===== config.mk =====
export PLATFORM = asap7
export DESIGN_NAME = muladd
export DESIGN_NICKNAME = d
export VERILOG_FILES = /design/src/rtl/arith_pkg.sv /design/src/rtl/muladd.sv
export SDC_FILE = /design/constraint.sdc
export NUM_CORES = 1
export LEC_CHECK = 0
export ABC_AREA = 1
export BUFFER_PORTS_ARGS = -buffer_cell BUFx4_ASAP7_75t_R
export CAP_MARGIN = 20
export CORE_ASPECT_RATIO = 0.9
export CORE_MARGIN = 2.5
export CORE_UTILIZATION = 30
export CORNER = WC
export DETAILED_ROUTE_END_ITERATION = 6
export PLACE_DENSITY_LB_ADDON = 0.2
export SYNTH_ARGS = -nofsm -noshare
export SYNTH_HDL_FRONTEND = slang
export SYNTH_SLANG_ARGS = --single-unit

===== constraint.sdc =====
# times in ps, capacitances in fF
create_clock -name clk -period 890 [get_ports clk]
set_input_delay 44.5 -clock clk [delete_from_list [all_inputs] [get_ports clk]]
set_output_delay 44.5 -clock clk [all_outputs]
set_load 5 [all_outputs]

===== src/rtl/arith_pkg.sv =====
// Shared definitions for the small arithmetic units (muladd, div):
// operand/result widths, iteration count and the common control states.
package arith_pkg;

    localparam int OPW   = 4;   // operand width
    localparam int RESW  = 8;   // result width
    localparam int STEPS = 4;   // shift/add iterations per operation

    typedef enum logic [1:0] {
        IDLE = 2'd0,
        BUSY = 2'd1,
        DONE = 2'd2
    } state_t;

endpackage : arith_pkg


===== src/rtl/muladd.sv =====
// Sequential shift-and-add multiplier with addend: ry = a * b + c.
// Always takes exactly STEPS iterations after the load edge (no early exit).
// Rebuilds a dividend from the quotient, divisor and remainder produced by div.
module muladd
    import arith_pkg::*;
(
    input  logic             clk,
    input  logic             rst,    // asynchronous, active-low
    input  logic             ld,
    input  logic [OPW-1:0]   a,
    input  logic [OPW-1:0]   b,
    input  logic [OPW-1:0]   c,
    output logic [RESW-1:0]  ra,
    output logic [OPW-1:0]   rb,
    output logic [RESW-1:0]  ry,
    output logic             busy,
    output logic             done
);

    localparam logic [1:0] LAST_STEP = 2'(STEPS - 1);

    state_t            state_reg;
    logic [1:0]        cnt_reg;
    logic [RESW-1:0]   ra_reg;
    logic [OPW-1:0]    rb_reg;
    logic [RESW-1:0]   ry_reg;

    // Control: state and step counter; a load restarts from any state.
    always_ff @(posedge clk or negedge rst) begin
        if (!rst) begin
            state_reg <= IDLE;
            cnt_reg   <= 2'd0;
        end else if (ld) begin
            state_reg <= BUSY;
            cnt_reg   <= 2'd0;
        end else begin
            case (state_reg)
                BUSY: begin
                    cnt_reg <= cnt_reg + 2'd1;
                    if (cnt_reg == LAST_STEP) begin
                        state_reg <= DONE;
                    end
                end
                default: begin
                    // IDLE and DONE hold until the next load
                end
            endcase
        end
    end

    // Datapath: load operands, then conditionally add and shift once per BUSY cycle.
    always_ff @(posedge clk or negedge rst) begin
        if (!rst) begin
            ra_reg <= '0;
            rb_reg <= '0;
            ry_reg <= '0;
        end else if (ld) begin
            ra_reg <= {{(RESW-OPW){1'b0}}, a};
            rb_reg <= b;
            ry_reg <= {{(RESW-OPW){1'b0}}, c};
        end else if (state_reg == BUSY) begin
            // 15*15+15 = 240 fits in RESW bits, so no carry-out is kept
            if (rb_reg[0]) begin
                ry_reg <= ry_reg + ra_reg;
            end
            ra_reg <= {ra_reg[RESW-2:0], 1'b0};
            rb_reg <= {1'b0, rb_reg[OPW-1:1]};
        end
    end

    assign ra   = ra_reg;
    assign rb   = rb_reg;
    assign ry   = ry_reg;
    // Status flags decode the state register only; no path from ld.
    assign busy = (state_reg == BUSY);
    assign done = (state_reg == DONE);

endmodule : muladd


==> results of run 1 <==
## layout make-up
type                       count  area (um2)  share of cell area
clock buffer                   3      0.2187            0.007485
tie                           24       1.050             0.03593
multi-input combinational    101       11.30              0.3867
inverter                      35       1.677             0.05739
timing repair buffer          42       4.112              0.1407
sequential                    24       9.098              0.3114
tap                           58       1.691             0.05788
clock inverter                 1     0.07290            0.002495
## metal layers
metal	wire [um]	GRT usage	up-vias
M1	-	-	628
M2	200	0.06995	860
M3	222	0.05699	69
M4	51	0.02335	20
M5	26	0.01109	0
M6	0	0	0
M7	0	0	-
## stage by stage
stage | util | instance area [um2] | power, W
floorplan | - | 23.53 | 0.00009239
global placement | 0.4011 | 28.49 | 0.0001084
detailed placement | 0.4011 | 28.49 | 0.0001084
CTS | 0.4113 | 29.22 | 0.0001202
global route | 0.4113 | 29.22 | 0.0001243
finish | 0.4113 | 29.22 | 0.0001185
## layout by cell type (no fill, tap or decap), types with 4 or more instances in the layout
cell and n:
AND2x2 7, AOI21x1 4, BUFx2 9, TIEHIx1 24, AO22x1 9, NOR2x1 16, INVx1 28, BUFx4 36
DFFASRHQNx1 24, INVx2 5, XOR2x2 6, AO21x1 9, OAI21x1 15, NAND2x1 12
## power breakdown
part / internal (W) / total (W) / switching, W
clock: 0.00000316 / 0.0000115 / 0.00000838
combinational: 0.0000298 / 0.0000702 / 0.0000402
sequential: 0.0000295 / 0.0000368 / 0.00000726
## worst max-delay path, stage by stage, from the launching register on
cell and delay [ps]:
DFFASRHQNx1 119, NOR2x2 38, FAx1 37, INVx1 36, NAND2x1 30, AO21x1 31, XOR2x2 42, OAI21x1 17
## logic make-up (layout without fill, tap and decap cells)
group,Yosys count,count (layout),synth area share
buf+inv,40,81,0.09256
fa+ha+maj,1,1,0.009061
other cells,1,24,0.001942
flops,24,24,0.4039
compound gates,48,48,0.2498
xor+xnor,8,8,0.05761
simple gates,44,44,0.1851
## what timing repair did
action	4_1_cts	5_1_grt
hold buffers	6	0
setup endpoints to repair	0	0
setup buffers	0	0
endpoints found under the hold margin	28	0
## path summary, 6_finish.rpt
path	from	endpoint	slack (ps)
max	ra[0]	ry[4]	515
min	c[0]	ry[0]	5
max reg2reg	ra[0]	ry[4]	515
min reg2reg	cnt_reg[0]	cnt_reg[0]	91
max in group asynchronous	rst	ra[3]	806
min in group asynchronous	rst	ra[1]	38
==> out/metrics.yaml, run 1 <==
cts_resized: 0
relSlewSlack: 0.4651
final_cells: 288
fmax_ghz: 2.666
wl_per_cell_um: 1.733
num_rows: 29
worstRegToRegCells: 7
ioPinCount: 37
dpl.cell_count: 278
synth_area_leader_cell: "DFFASRHQNx1"
synthDominantCellAreaShare: 0.4039
vias_per_cell: 5.476
drtIter0Drc: 33
tns_ps: 0
drive_gt1_frac: 0.3391
coreArea_um2: 71.03
area_growth_pct: 29.71
synth_common_cells: "INVx1 (28), DFFASRHQNx1 (24), NOR2x1 (16), OAI21x1 (15), NAND2x1 (12)"
antenna_cells: 0
drv_slew: 0
fp.dieArea_um2: 186.9
wl_um: 499
finalWeightedCongestion: 0.5238
drc: 0
crit_type: "flop to flop"
max_slew.worst_pin.slew_ps: 171.2
status: "finished, final reports clean"
end_kind: "flop"
power.density_nw_per_um2: 4056
hpwl_um: 398.6
ys_warn_count: 1
critPathLaunchType: "flop"
seq_area_frac_synth: 0.4039
finalSetupViolations: 0
gr-usage-all-layers: 0.03267
min_period_ps: 375.1
cap_violations: 0
start_util: 0.3171
synth.area.top_cells: "DFFASRHQNx1 (40%), OAI21x1 (7.8%), NOR2x1 (6.2%), INVx1 (5.4%), AO22x1 (5.2%)"
cts-buffers-inserted: 3
synth_ff_type: "DFFASRHQNx1"
syn_avg_cell_area_um2: 0.1357
fill_cells: 391
cts_root_buf: "BUFx2"
antenna_left: 0
grt_pass1_vias: 1467
path_clk_slew_ps: 70
worstPathRequired_ps: 942
htree_levels: 1
grt_max_degree: 25
crit_arrival_ps: 427
netlist_instances: 166
via_count: 1577
clock_latency_ps: 76
hold_depth: 3
fin_ws_ps: 514.9
worst_hold_slack_ps: 4.506
ys_ff_latch: 24
p_leak_nw: 297.4
die_height_um: 13.22
post-synth-top-count-cell: "INVx1"
netlist_area_um2: 22.53
grt_pass1_wl_um: 767
ir_drop_v: 0.001068
dieWidth_um: 14.13
dp_slack_ps: 522.8
fin_nets: 247
hold_viol_final: 0
critPathMaxFanout: 3
cts_tree: "built"
synth_async_sr_flop_share: 1.000
hold_class: "input port to flop"
firstDrtPassIters: 2
io_buffer_count: 36
clock_skew_ps: 7.102
finalCritPeriodShare: 0.4215
rsz0062_at_grt: "false"
synth_cell_types: 31
clkSinkCount: 24
cts_buffer_depth: 2
grt_overflow: 0
Note: power is estimated with default switching activity, not from simulation.
==> inputs of run 2 (changes only) <==
- clock period: 890 -> 310 ps (I/O delays scaled with it)
==> out/metrics.yaml, run 2 (synthesized netlist as in run 1, its figures left out) <==
status: "finished, violations left"
violations: "negative setup slack"
cts_root_buf: "BUFx2"
relSlewSlack: 0.4821  # +0.01701
path_clk_slew_ps: 71  # about the same
p_leak_nw: 482.9  # +62%
hpwl_um: 433.9  # +8.9%
vias_per_cell: 5.271  # -3.7%
critPathLaunchType: "flop"
worstPathRequired_ps: 360  # -581 ps
die_height_um: 13.22  # unchanged
finalSetupViolations: 24  # +24
ioPinCount: 37  # unchanged
rr_startpoint: "ry[0]"
clkSinkCount: 24  # unchanged
wirelength_m2_um: 201  # +0.50%
dp_slack_ps: -36.11  # -558.9 ps
io_buffer_count: 36  # unchanged
fin_ws_ps: -48.31  # -563.2 ps
finalWeightedCongestion: 0.5388  # +2.9%
cap_violations: 0  # unchanged
clock_latency_ps: 77  # about the same
dieWidth_um: 14.13  # unchanged
fp.dieArea_um2: 186.9  # unchanged
power.density_nw_per_um2: 12110  # +200%
firstDrtPassIters: 3  # +1
hold_class: "input port to flop"
wl_m4_um: 55  # +7.8%
fin_nets: 313  # +27%
antenna_cells: 0  # unchanged
final_area_um2: 36.77  # +26%
min-delay-start: "c[0]"
cts_buffer_depth: 2  # unchanged
rsz0062_at_grt: "true"
crit_type: "flop to flop"
hold_viol_final: 0  # unchanged
cts_tree: "built"
layout_common_cells: "BUFx2 (52), DFFASRHQNx1 (24), TIEHIx1 (24), BUFx6f (24), BUFx4 (22)"
mostFrequentLayoutCell: "BUFx2"
drtIter0Drc: 22  # -33%
num_rows: 29  # unchanged
ir_drop_v: 0.003858  # +260%
drv_slew: 0  # unchanged
grt_pass1_wl_um: 885  # +15%
regArea_um2: 9.098  # unchanged
grt_max_degree: 25  # unchanged
place_area_um2: 31.13  # +9.3%
gr-usage-all-layers: 0.03655  # +0.003886
cts-buffers-inserted: 3  # unchanged
antenna_left: 0  # unchanged
dpl.cell_count: 308  # +11%
critPathLaunch: "ry[0]"
fmax_ghz: 2.791  # +4.7%
multiInputGateArea_um2: 11.84  # +4.8%
area_growth_pct: 63.24
coreArea_um2: 71.03  # unchanged
crit_arrival_ps: 408  # -18 ps
drc: 0  # unchanged
clock_skew_ps: 9.396  # +2.295 ps
grt_pass1_vias: 1881  # +28%
via_count: 1866  # +18%
finalCritPeriodShare: 1.156  # +0.7344
m3_length_um: 268  # +21%
fill_cells: 412  # +5.4%
grt_overflow: 0  # unchanged
final_cells: 354  # +23%
drive_gt1_frac: 0.5743  # +0.2352
max_slew.worst_pin.slew_ps: 165.7  # -5.443 ps
htree_levels: 1  # unchanged
start_util: 0.3171  # unchanged
critPathMaxFanout: 3  # unchanged
min_period_ps: 358.3  # -16.81 ps
wl_um: 547  # +9.6%
end_kind: "flop"
wl_per_cell_um: 1.545  # -11%
==> run 2: routing by layer <==
| metal | share of wire | vias up | GRT usage |
|---|---|---|---|
| M5 | 0.038 | 0 | 0.008955 |
| M4 | 0.10 | 22 | 0.02035 |
| M6 | 0 | 0 | 0 |
| M7 | 0 | - | 0 |
| M3 | 0.49 | 73 | 0.07519 |
| M1 | - | 761 | - |
| M2 | 0.37 | 1010 | 0.07282 |
==> run 2: worst paths after layout <==
kind / to / slack (ps) / cells after the start
hold / removal: ry[0] / 2 / 4
max in group asynchronous: ra[2] / 257 / 3
setup reg to reg: ry[4] / -48 / 7
min in group asynchronous: ra[7] / 8 / 3
setup / recovery: ry[4] / -48 / 7
hold reg to reg: cnt_reg[0] / 98 / 1
==> run 2: final cells by class <==
class | count | area share
tie cells | 24 | 0.02855
inverters | 35 | 0.05353
clock buffers | 3 | 0.005948
multi-input cells | 101 | 0.3220
repair buffers | 108 | 0.2946
clock inverters | 1 | 0.001983
flip-flops and latches | 24 | 0.2474
well taps | 58 | 0.04600
==> run 2: worst max-delay path, stage by stage (launching register included) <==
cell	delay [ps]
DFFASRHQNx1	113
NOR2x2	29
FAx1	34
INVx1	37
NAND2x1	28
AO21x1	31
XOR2x2	42
OAI21x1	17
==> run 2: per-stage QoR <==
step                       power, W  TNS, ps  hold WS (ps)    util
after floorplan           0.0002730   -183.1        -12.75       -
after global placement    0.0003448   -201.8         39.94  0.4382
after detailed placement  0.0003457   -233.0         39.84  0.4382
after CTS                 0.0004189   -456.3       0.03623  0.4975
after global routing      0.0004648   -872.2         1.189  0.5177
final                     0.0004452   -564.7         1.713  0.5177
==> run 2: repair_timing <==
action,in CTS,in global routing
setup buffers,17,7
gates resized for setup,57,28
hold buffers,19,0
pin swaps,5,6
hold endpoints to repair,36,0
endpoints found under the setup margin,28,38
==> run 2: power breakdown <==
group,leakage [nW],internal (W),switching [W]
logic,426,0.000162,0.000143
registers,52.8,0.0000846,0.0000222
clock network,3.89,0.00000905,0.0000235
==> inputs of run 3 (changes only) <==
- SKIP_LAST_GASP: not set -> 1
==> out/metrics.yaml, run 3 (synthesized netlist as in run 1, its figures left out) <==
status: "finished, violations left"
violations: "negative setup slack"
cts_buffer_depth: 2  # unchanged
worst_hold_slack_ps: 1.916  # +0.2030 ps
fp.dieArea_um2: 186.9  # unchanged
worstPathRequired_ps: 360  # about the same
die_height_um: 13.22  # unchanged
fin_ws_ps: -47.32  # +0.9850 ps
vias_per_cell: 5.270  # about the same
min_period_ps: 357.3  # -0.9850 ps
crit_type: "flop to flop"
crit_path_cell_trace: "NOR2x2 > FAx1 > INVx1 > NAND2x1 > AO21x1 > XOR2x2 > OAI21x1"
wirelength_m2_um: 197  # -2.0%
power_frac_comb: 0.691  # +0.004
relSlewSlack: 0.4816  # -0.0005340
critPathMaxStageDelay_ps: 113  # about the same
multiInputGateArea_um2: 11.84  # unchanged
hold_class: "input port to flop"
wl_m4_um: 58  # +5.5%
start_util: 0.3171  # unchanged
dieWidth_um: 14.13  # unchanged
p_int_w: 0.0002567  # +0.37%
finalCritPeriodShare: 1.153  # -0.003177
grt_overflow: 0  # unchanged
pwr-share-clk: 0.073  # about the same
grt_pass1_vias: 1874  # -0.37%
fin_nets: 315  # +0.64%
clock_skew_ps: 9.044  # -0.3523 ps
area_growth_pct: 63.69
cap_violations: 0  # unchanged
via_count: 1876  # +0.54%
num_rows: 29  # unchanged
ir_drop_v: 0.003857  # about the same
grt_max_degree: 25  # unchanged
fmax_ghz: 2.799  # +0.28%
antenna_cells: 0  # unchanged
gr-usage-all-layers: 0.03651  # -0.00003662
grt_pass1_wl_um: 885  # unchanged
drc: 0  # unchanged
regArea_um2: 9.098  # unchanged
drv_slew: 0  # unchanged
final_cells: 356  # +0.56%
total_power_w: 0.0004460  # +0.19%
drtIter0Drc: 20  # -9.1%
finalWeightedCongestion: 0.5388  # unchanged
slowest_stage: "DFFASRHQNx1"
critPathLaunchType: "flop"
cts_root_buf: "BUFx2"
sw_frac_of_total: 0.4234  # -0.001027
htree_levels: 1  # unchanged
path_clk_slew_ps: 70  # about the same
cts-buffers-inserted: 3  # unchanged
finalSetupViolations: 24  # unchanged
wl_um: 546  # -0.18%
layout_common_cells: "BUFx2 (53), DFFASRHQNx1 (24), TIEHIx1 (24), BUFx4 (23), BUFx6f (23)"
io_buffer_count: 36  # unchanged
p_leak_nw: 483.8  # +0.20%
power.density_nw_per_um2: 12100  # about the same
drive_gt1_frac: 0.5738  # about the same
rsz0062_at_grt: "true"
crit_arrival_ps: 408  # about the same
clock_latency_ps: 77  # about the same
firstDrtPassIters: 3  # unchanged
antenna_left: 0  # unchanged
coreArea_um2: 71.03  # unchanged
hold_viol_final: 0  # unchanged
power.switching_w: 0.0001888  # about the same
dpl.cell_count: 308  # unchanged
critPathMaxFanout: 3  # unchanged
wl_per_cell_um: 1.534  # -0.74%
m3_length_um: 268  # unchanged
mostFrequentLayoutCell: "BUFx2"
cts_tree: "built"
fill_cells: 413  # +0.24%
max_slew.worst_pin.slew_ps: 165.9  # +0.1708 ps
hpwl_um: 433.9  # unchanged
end_kind: "flop"
ioPinCount: 37  # unchanged
clkSinkCount: 24  # unchanged
power_frac_seq: 0.236  # -0.004
-- run 3: cell types whose count changed in the layout (fill, tap and decap cells not counted), sizes merged --
cell / previous run / this run
BUF: 111 / 113
-- run 3: worst paths after layout --
check	from	endpoint	slack [ps]	cells after the start
max	ry[0]	ry[4]	-47	7
min	c[0]	ry[0]	2	4
max reg2reg	ry[0]	ry[4]	-47	7
min reg2reg	cnt_reg[0]	cnt_reg[0]	98	1
max in group asynchronous	rst	ra[2]	257	3
min in group asynchronous	rst	ra[7]	8	3
-- run 3: critical path, delay by kind of cell, from the launching register on --
| family | cells | cell delay [ps] |
|---|---|---|
| simple gates | 2 | 57 |
| compound gates | 2 | 48 |
| buf+inv | 1 | 37 |
| fa+ha+maj | 1 | 34 |
| xor+xnor | 1 | 42 |
| flops | 1 | 113 |
-- run 3: power groups by stage --
stage	sequential [W]	combinational, W	clock [W]
6_report	0.000105	0.000308	0.0000324
5_1_grt	0.000107	0.000323	0.0000357
4_1_cts	0.000106	0.000278	0.0000332
3_5_place_dp	0.000108	0.000238	0
3_3_place_gp	0.000107	0.000237	0
2_1_floorplan	0.000107	0.000166	0
-- run 3: per-layer routing --
metal  share of wire  vias to the layer above  track usage
M1                 -                      765            -
M2              0.36                     1014      0.07319
M3              0.49                       75      0.07472
M4              0.11                       22      0.02035
M5             0.038                        0     0.008955
M6                 0                        0            0
M7                 0                        -            0
-- run 3: final cells by class --
class                      instances  share of cell area
inverter                          35             0.05299
tap                               58             0.04587
timing repair buffer             110              0.2970
clock inverter                     1            0.001977
sequential                        24              0.2467
tie                               24             0.02847
multi-input combinational        101              0.3211
clock buffer                       3            0.005931
-- run 3: through the flow --
step | worst slack (ps) | util | TNS [ps] | instance area [um2]
2_1_floorplan | -39.57 | - | -183.1 | 23.94
3_3_place_gp | -30.37 | 0.4382 | -201.8 | 31.13
3_5_place_dp | -36.11 | 0.4382 | -233.0 | 31.13
4_1_cts | -45.76 | 0.4963 | -494.7 | 35.25
5_1_grt | -62.81 | 0.5191 | -870.0 | 36.87
6_report | -47.32 | 0.5191 | -557.6 | 36.87
-- run 3: repair_timing --
| action | in CTS | in global routing |
|---|---|---|
| hold buffers | 19 | 0 |
| cloned | 0 | 0 |
| setup buffers | 17 | 9 |
| pin swaps | 4 | 5 |
| setup endpoints to repair | 28 | 38 |
| gates resized for setup | 52 | 30 |
| endpoints found under the hold margin | 36 | 0 |
